<file path="src/rtl/display_arbiter.sv">
// Display owner arbiter: shares the 128b matrix frame and 32b numbers word between two requesters.
// Define ARB_BLANK_EN to insert a blank frame of BLANK_CYC cycles on every owner handoff.
`timescale 1ns/1ps

module display_arbiter #(
    parameter int unsigned MIN_HOLD  = 1_000_000,
    parameter int unsigned BLANK_CYC = 500_000
) (
    input  logic         clk,
    input  logic         rst_n,
    input  logic [1:0]   req,
    input  logic [1:0]   upd,
    input  logic [127:0] matrix_in0,
    input  logic [127:0] matrix_in1,
    input  logic [31:0]  num_in0,
    input  logic [31:0]  num_in1,
    output logic [1:0]   grant,
    output logic [127:0] matrix_out,
    output logic [31:0]  num_out,
    output logic         busy
);

    localparam int unsigned HW = $clog2(MIN_HOLD + 1);
    localparam logic [HW-1:0] HOLD_MAX = HW'(MIN_HOLD);

`ifdef ARB_BLANK_EN
    localparam int unsigned BW = $clog2(BLANK_CYC + 1);
    localparam logic [BW-1:0] BLANK_END = BW'(BLANK_CYC);
`endif

    if (MIN_HOLD < 1 || BLANK_CYC < 1) begin : g_param_check
        $error("display_arbiter: MIN_HOLD and BLANK_CYC must both be >= 1");
    end

    typedef enum logic [1:0] {
        IDLE  = 2'd0,
        OWN0  = 2'd1,
`ifdef ARB_BLANK_EN
        OWN1  = 2'd2,
        BLANK = 2'd3
`else
        OWN1  = 2'd2
`endif
    } state_e;

    state_e         state_q, state_d;
    logic [HW-1:0]  hold_q, hold_d;
    logic [127:0]   matrix_q, matrix_d;
    logic [31:0]    num_q, num_d;
    logic           handoff;
    logic           hto;

`ifdef ARB_BLANK_EN
    logic [BW-1:0]  blank_q, blank_d;
    logic           tgt_q, tgt_d;
`endif

    always_ff @(posedge clk or negedge rst_n) begin
        if (!rst_n) begin
            state_q  <= IDLE;
            hold_q   <= '0;
            matrix_q <= '0;
            num_q    <= '0;
`ifdef ARB_BLANK_EN
            blank_q  <= '0;
            tgt_q    <= 1'b0;
`endif
        end else begin
            state_q  <= state_d;
            hold_q   <= hold_d;
            matrix_q <= matrix_d;
            num_q    <= num_d;
`ifdef ARB_BLANK_EN
            blank_q  <= blank_d;
            tgt_q    <= tgt_d;
`endif
        end
    end

    always_comb begin
        state_d  = state_q;
        hold_d   = hold_q;
        matrix_d = matrix_q;
        num_d    = num_q;
        handoff  = 1'b0;
        hto      = 1'b0;
`ifdef ARB_BLANK_EN
        blank_d  = blank_q;
        tgt_d    = tgt_q;
`endif

        // Transition decision; data loading is keyed off the chosen next state below.
        case (state_q)
            IDLE: begin
                if (req[1]) begin
                    state_d = OWN1;
                end else if (req[0]) begin
                    state_d = OWN0;
                end
            end
            OWN0: begin
                if (!req[0]) begin
                    if (req[1]) begin
                        handoff = 1'b1;
                        hto     = 1'b1;
                    end else begin
                        state_d = IDLE;
                    end
                end else if (req[1] && (hold_q == HOLD_MAX)) begin
                    handoff = 1'b1;
                    hto     = 1'b1;
                end
            end
            OWN1: begin
                if (!req[1]) begin
                    if (req[0]) begin
                        handoff = 1'b1;
                        hto     = 1'b0;
                    end else begin
                        state_d = IDLE;
                    end
                end
            end
`ifdef ARB_BLANK_EN
            BLANK: begin
                if (blank_q == BLANK_END) begin
                    blank_d = '0;
                    if (req[tgt_q]) begin
                        state_d = tgt_q ? OWN1 : OWN0;
                    end else if (req[!tgt_q]) begin
                        state_d = tgt_q ? OWN0 : OWN1;
                    end else begin
                        state_d = IDLE;
                    end
                end else begin
                    blank_d = blank_q + BW'(1);
                end
            end
`endif
            default: state_d = IDLE;
        endcase

        if (handoff) begin
`ifdef ARB_BLANK_EN
            state_d = BLANK;
            tgt_d   = hto;
            blank_d = BW'(1);
`else
            state_d = hto ? OWN1 : OWN0;
`endif
        end

        case (state_d)
            OWN0: begin
                if (state_q != OWN0) begin
                    matrix_d = matrix_in0;
                    num_d    = num_in0;
                    hold_d   = '0;
                end else begin
                    if (upd[0]) begin
                        matrix_d = matrix_in0;
                        num_d    = num_in0;
                    end
                    if (hold_q != HOLD_MAX) begin
                        hold_d = hold_q + HW'(1);
                    end
                end
            end
            OWN1: begin
                if (state_q != OWN1) begin
                    matrix_d = matrix_in1;
                    num_d    = num_in1;
                    hold_d   = '0;
                end else begin
                    if (upd[1]) begin
                        matrix_d = matrix_in1;
                        num_d    = num_in1;
                    end
                    if (hold_q != HOLD_MAX) begin
                        hold_d = hold_q + HW'(1);
                    end
                end
            end
`ifdef ARB_BLANK_EN
            BLANK: begin
                matrix_d = '0;
                num_d    = '0;
            end
`endif
            default: begin
                matrix_d = matrix_q;
                num_d    = num_q;
            end
        endcase
    end

    assign grant      = {state_q == OWN1, state_q == OWN0};
    assign busy       = (state_q != IDLE);
    assign matrix_out = matrix_q;
    assign num_out    = num_q;

endmodule

</file>
<file path="config.mk">
export PLATFORM = ihp-sg13g2
export DESIGN_NAME = display_arbiter
export DESIGN_NICKNAME = d
export VERILOG_FILES = /design/src/rtl/display_arbiter.sv
export SDC_FILE = /design/constraint.sdc
export NUM_CORES = 1
export LEC_CHECK = 0
export BUFFER_PORTS_ARGS = -buffer_cell sg13g2_buf_2
export CAP_MARGIN = 20
export CELL_PAD_IN_SITES_DETAIL_PLACEMENT = 1
export CELL_PAD_IN_SITES_GLOBAL_PLACEMENT = 1
export CORE_MARGIN = 17
export CORE_UTILIZATION = 42
export DETAILED_ROUTE_END_ITERATION = 8
export PLACE_DENSITY_LB_ADDON = 0.1
export SLEW_MARGIN = 20
export SYNTH_ARGS = -nofsm -noshare
export SYNTH_HDL_FRONTEND = slang
export SYNTH_SLANG_ARGS = --single-unit
export TNS_END_PERCENT = 10
</file>
<file path="constraint.sdc">
create_clock -name clk -period 1.8 [get_ports clk]
set_input_delay 0 -clock clk [delete_from_list [all_inputs] [get_ports clk]]
set_output_delay 0 -clock clk [all_outputs]
set_load 0.01 [all_outputs]
</file>
==> results of run 1 <==
-- layout make-up --
class | instances | area (µm²) | area share
Clock buffer | 49 | 1500 | 0.0377
Clock inverter | 10 | 54.4 | 0.00136
Inverter | 183 | 996 | 0.0250
Multi-Input combinational cell | 1276 | 14900 | 0.373
Sequential cell | 182 | 8920 | 0.223
Timing Repair Buffer | 1251 | 13600 | 0.340
-- power by group through the flow --
stage / registers [mW] / logic (mW) / clock network, mW
floorplan: 6.90 / 1.88 / 0
global placement: 6.90 / 3.49 / 0
detailed placement: 6.90 / 3.59 / 0
CTS: 6.88 / 4.01 / 4.09
global route: 6.97 / 4.48 / 4.33
finish: 6.91 / 4.21 / 4.13
-- cells in the final DEF, fill, tap and decap left out, drive strengths merged, types with 17 or more instances in the layout --
cell,instances
o21ai,170
buf,988
mux2,160
nand4,179
inv,193
nand3,192
nand2,17
a221oi,162
and3,164
dlygate4sd3,312
nor2,23
nor3,164
dfrbpq,182
-- how the worst max path moves through the flow --
stage | endpoint | slack (ps)
after floorplan | matrix_out[100] | 300
after global placement | matrix_out[105] | -40
after detailed placement | matrix_out[105] | -50
after CTS | matrix_out[6] | 30
after global routing | matrix_out[25] | -40
final | matrix_out[25] | 70
-- flip-flops by register name, indices dropped and copies added, names as in the netlist --
name and cells:
hold_q 20, matrix_out 128, state_q 2, num_out 32
-- per-layer routing --
| metal | share of wire | wire length (µm) |
|---|---|---|
| Metal4 | 0.10 | 11500 |
| Metal2 | 0.49 | 56300 |
| Metal3 | 0.41 | 47500 |
| Metal5 | 0.0013 | 147 |
-- synthesized netlist by cell type --
cell type	instances
a22oi_1	15
and2_1	6
nand3b_1	2
buf_16	18
buf_1	152
dfrbpq_1	182
nor3_2	1
and4_1	3
mux2_1	160
nor3_1	163
nand4_1	179
nand2_1	17
nor2_2	1
buf_8	17
nand3_1	192
nor2b_1	6
or2_1	2
nand2b_1	3
nor4_2	1
a21oi_1	3
and3_1	164
buf_4	10
o21ai_1	170
buf_2	56
a221oi_1	162
or4_1	2
nor4_1	1
nor2_1	22
inv_1	183
a21o_1	1
-- cells by family after synthesis --
family          Yosys count
simple gates            765
compound gates          351
buf+inv                 436
mux                     160
flops                   182
-- per-stage QoR --
stage / total power [mW] / hold slack, ps / instance area, µm²
after CTS: 15.0 / 1.02 / 39800
after floorplan: 8.78 / 97.0 / 27700
after global routing: 15.8 / 22.7 / 39900
final: 15.2 / 29.1 / 39900
after detailed placement: 10.5 / 243 / 33100
after global placement: 10.4 / 248 / 33100
-- critical path, stage by stage, from the launching register on --
cell and delay (ps):
dfrbpq_1 210, and2_1 150, and4_1 190, nand3_1 90, buf_4 100, a221oi_1 150, buf_2 130, buf_8 100
buf_8 90, buf_2 160, mux2_1 220
-- repair_timing --
item                       4_1_cts  5_1_grt
cloned                           0        0
resized for setup                0       30
setup endpoints to repair       98      147
setup buffers                    3        5
hold buffers                   312        0
hold endpoints to repair       161        0
pin swaps                        1        6
==> run_results.csv, run 1 <==
group,metric,value,unit
clock_network,clk_pin_slew,30,ps
setup_path,worst_ep_arrival_time,1980,ps
synth,syn_nets,2220,
sta,worstMarginPinSlew,545,ps
power,vdd_drop_max,0.0367,V
route,drc,0,
global_route,grt_start_max_net_pins,17,
clock_network,ctsRootBufferMaster,"buf_8",
placement,post-place-ws,-53.8,ps
clock_network,cts.path.max_buffers,3,
route,drt_iter0_markers,2212,
sta,setup_violations,0,
sta,fin_setup_tns,0,ps
setup_path,cp-end-kind,"register",
status,violations,"fanout limit",
global_route,grt_first_pass_wirelength,168000,µm
status,status,"finished with violations",
worst_hold_path,min_to,"matrix_out[66]",
setup_path,worstPathMaxFanout,8,
sta,slew_headroom,0.783,
floorplanning,die_h,291,µm
synth,ys_ff_latch,182,
power,pwr-share-clk,0.271,
synth,synth_comb_area_leader,"simple AND/OR/NAND/NOR gates",
sta,period_share,0.958,
floorplanning,row_count,67,
worst_hold_path,whs_path_depth,4,
setup_path,r2r_cells,10,
synth,syn_area_per_cell,14.6,µm²
global_route,grt_util_all_layers,0.173,
setup_path,crit_required,2050,ps
global_route,antenna_found_initial,0,
setup_path,criticalPathCategory,"register to register",
final_layout,area_growth_syn_to_layout,43.9,%
global_route,grtUsagemetal2,0.432,
setup_path,reg2reg_setup_slack,70,ps
route,dr.pass1.iters,7,
synth,synth_area,27700,µm²
route,vias,20943,
final_layout,final_nets,3269,
synth,ys_top_cells_by_area,"dfrbpq_1 (32%), mux2_1 (10%), a221oi_1 (8.5%)",
global_route,grt.overflow.total,0,
final_layout,layout-drive-gt1-share,0.226,
global_route,use_metal3,0.251,
power,power.density,382,nW/µm²
worst_hold_path,hp-class,"primary input to register",
sta,fin_crit,1730,ps
synth,syn-instance-count,1894,
power,p_seq_frac,0.453,
setup_path,worst_setup_path_start_kind,"register",
run,maxCapViolations,0,
final_layout,fin_util,0.615,
clock_network,cts.sinks,182,
setup_path,r2r-end,"matrix_out[25]",
power,p_sw,4.03,mW
sta,rsz0062_at_grt,"yes",
placement,hpwl,80300,µm
sta,hold_violations,0,
synth,synthXorXnorAreaFrac,0,
floorplanning,start_util,0.427,
synth,synthMuxAreaShare,0.105,
placement,placedCellCount,2572,
floorplanning,io_pins,489,
sta,worst_clock_skew,13.9,ps
clock_network,cts_tree,"built",
synth,yosysTopAreaCellShare,0.321,
synth,yosys.area_share.simple,0.283,
power,combPwrFrac,0.276,
clock_network,clock_latency,390,ps
synth,yosysSeqAreaShare,0.321,
placement,portBuffers,488,
global_route,metal4_usage,0.0310,
global_route,top_usage_layer,"Metal2",
route,viasPerCell,7.10,
setup_path,r2r_start,"hold_q[16]",
sta,drv_fanout,1,
route,drtAntennaViolNets,0,
sta,max_freq,580,MHz
sta,finalMaxSlewViolations,0,
power,switching_share,0.264,
setup_path,startpoint,"hold_q[16]",
sta,setup_ws,75.0,ps
synth,synth_warnings,1,
final_layout,nFillCells,4442,
floorplanning,die-area,84700,µm²
floorplanning,die_width,291,µm
final_layout,n_antenna_cell,0,
final_layout,stdcell_count,2951,
synth,synth_compound_area_frac,0.148,
synth,yosys.area.top_type,"dfrbpq_1",
power,p_leak,1570,nW
floorplanning,nWellTaps,0,
route,wl_per_cell,39.1,µm
placement,gp_congestion,0.601,
global_route,grt_pass1_vias,20822,
clock_network,numCtsBuffers,49,
route,wl,115000,µm
worst_hold_path,hold_start,"matrix_in1[66]",
power,p_int,11.2,mW
clock_network,htree_levels,5,
synth,ys_types,30,
floorplanning,core,64900,µm²
(Power assumes the default switching activity.)
==> run 2, diff against run 1 <==
CORE_UTILIZATION = 37   (was 42)
==> run 2 against run 1 <==
Compared with the run above:
- the flow still finishes with violations (fanout limit)
- global-route usage shrank 2.4 points
- critical path type is now primary input to register
- via count shrank 4.1%
- non-clock buffer count shrank 7
- combinational power shrank 3%
==> run_results.csv, run 2 (synthesis results as in run 1) <==
group,metric,value,unit
clock_network,ctsRootBufferMaster,"buf_8",
setup_path,crit_required,2070,ps
sta,hold_violations,0,
route,wl,111000,µm
setup_path,worstPathMaxFanout,8,
route,metal3WireLength,47700,µm
route,dr.pass1.iters,5,
worst_hold_path,min_to,"matrix_out[104]",
setup_path,r2r-end,"matrix_out[72]",
sta,slew_headroom,0.807,
setup_path,crit_chain,"dlygate4sd3_1, buf_2, buf_1, nand2_1, buf_4, buf_2, a221oi_1, dlygate4sd3_1, nand3_1, mux2_1",
route,wl_per_cell,37.6,µm
global_route,grt_util_all_layers,0.149,
worst_hold_path,hp-class,"primary input to register",
floorplanning,start_util,0.378,
route,drc,0,
clock_network,cts.path.max_buffers,3,
sta,rsz0062_at_grt,"yes",
final_layout,nFillCells,5073,
floorplanning,io_pins,489,
status,status,"finished with violations",
final_layout,final_nets,3262,
placement,placed_cell_area,32700,µm²
sta,period_share,0.952,
power,finalPower,15.1,mW
sta,worstMarginPinSlew,483,ps
floorplanning,row_count,71,
final_layout,final_cell_mix,"buf_2 (549), dlygate4sd3_1 (328), buf_1 (322)",
global_route,grt.overflow.total,0,
clock_network,cts_tree,"built",
floorplanning,die-area,94700,µm²
clock_network,cts.sinks,182,
sta,max_freq,584,MHz
final_layout,design_area,39800,µm²
power,vdd_drop_max,0.00666,V
final_layout,multi_input_area,14900,µm²
route,dr_wl_metal4,7340,µm
sta,worst_clock_skew,17.9,ps
power,p_leak,2120,nW
power,power.density,380,nW/µm²
route,drt_iter0_markers,1667,
clock_network,htree_levels,5,
clock_network,clock_latency,400,ps
final_layout,area_growth_syn_to_layout,43.6,%
global_route,grt_pass1_vias,20512,
final_layout,final_common_cell,"buf_2",
setup_path,r2r_start,"hold_q[11]",
placement,gp_congestion,0.602,
setup_path,criticalPathCategory,"primary input to register",
final_layout,layout-drive-gt1-share,0.221,
sta,drv_fanout,1,
final_layout,n_antenna_cell,0,
route,highest_layer,"Metal5",
clock_network,numCtsBuffers,49,
status,violations,"fanout limit",
placement,hpwl,80800,µm
floorplanning,core,73300,µm²
setup_path,r2r_cells,8,
setup_path,cpLargestDelayFamily,"buffers and inverters",
setup_path,worst_setup_path_start_kind,"primary input",
setup_path,critPathMaxStageDelay,410,ps
sta,finalMaxSlewViolations,0,
placement,portBuffers,488,
sta,setup_violations,0,
final_layout,regArea,8920,µm²
worst_hold_path,hold_start,"upd[0]",
route,drtAntennaViolNets,0,
setup_path,worst_ep_arrival_time,1980,ps
route,viasPerCell,6.83,
setup_path,cp_slowest_cell,"dlygate4sd3_1",
global_route,antenna_found_initial,0,
sta,fin_crit,1710,ps
floorplanning,nWellTaps,0,
setup_path,reg2reg_setup_slack,100,ps
sta,hold_slack,194,ps
final_layout,largest_reg_flops,128,
clock_network,clk_pin_slew,40,ps
route,drt-metal2-wl,55800,µm
setup_path,worst-path-buf-inv,6,
floorplanning,die_width,308,µm
floorplanning,die_h,308,µm
worst_hold_path,whs_path_depth,6,
route,vias,20093,
run,maxCapViolations,0,
setup_path,cp-end-kind,"register",
global_route,grt_start_max_net_pins,17,
global_route,grt_first_pass_wirelength,163000,µm
## run 2: cell type report
type,instances,share of cell area
inverters,183,0.0250
clock buffers,49,0.0378
clock inverters,10,0.00137
multi-input cells,1276,0.373
repair buffers,1244,0.339
flip-flops and latches,182,0.224
## run 2: worst max-delay path by stage
stage                     slack, ps  startpoint               to  cells past startpoint
after floorplan                 300  hold_q[16]  matrix_out[100]                     11
after global routing            -10   hold_q[4]  matrix_out[109]                      9
after CTS                         6  hold_q[16]   matrix_out[73]                      9
final                            90      req[1]   matrix_out[72]                     10
after detailed placement       -130  hold_q[16]   matrix_out[93]                      9
after global placement          150  hold_q[16]   matrix_out[52]                      8
## run 2: worst reg2reg max path, stage by stage (launching register included)
cell and delay [ps]:
dfrbpq_1 200, nor2_1 120, nand4_1 170, buf_4 160, buf_2 150, a221oi_1 160, dlygate4sd3_1 410, nand3_1 90
mux2_1 130
## run 2: report_power, final
group	internal, mW	switching, mW	total (mW)
logic	2.07	2.03	4.10
clock network	2.66	1.48	4.15
registers	6.47	0.411	6.88
## run 2: what timing repair did
action / 4_1_cts / 5_1_grt
endpoints found under the setup margin: 16 / 118
hold buffers: 328 / 0
gates resized for setup: 3 / 28
pin swaps: 1 / 6
setup buffers: 1 / 7
hold endpoints to repair: 165 / 0
## run 2: stage by stage
| step | TNS [ps] | worst slack [ps] | util | instances |
|---|---|---|---|---|
| 2_1_floorplan | 0 | 297 | - | 1894 |
| 3_3_place_gp | 0 | 152 | 0.445 | 2543 |
| 3_5_place_dp | -1550 | -125 | 0.446 | 2550 |
| 4_1_cts | 0 | 5.57 | 0.541 | 2938 |
| 5_1_grt | -36.6 | -11.5 | 0.543 | 2944 |
| 6_report | 0 | 86.5 | 0.543 | 2944 |
## run 2: routing by layer
metal,up-vias,global-route usage
Metal5,-,0
Metal4,19,0.0123
Metal3,953,0.227
Metal2,9795,0.373
Metal1,9326,-
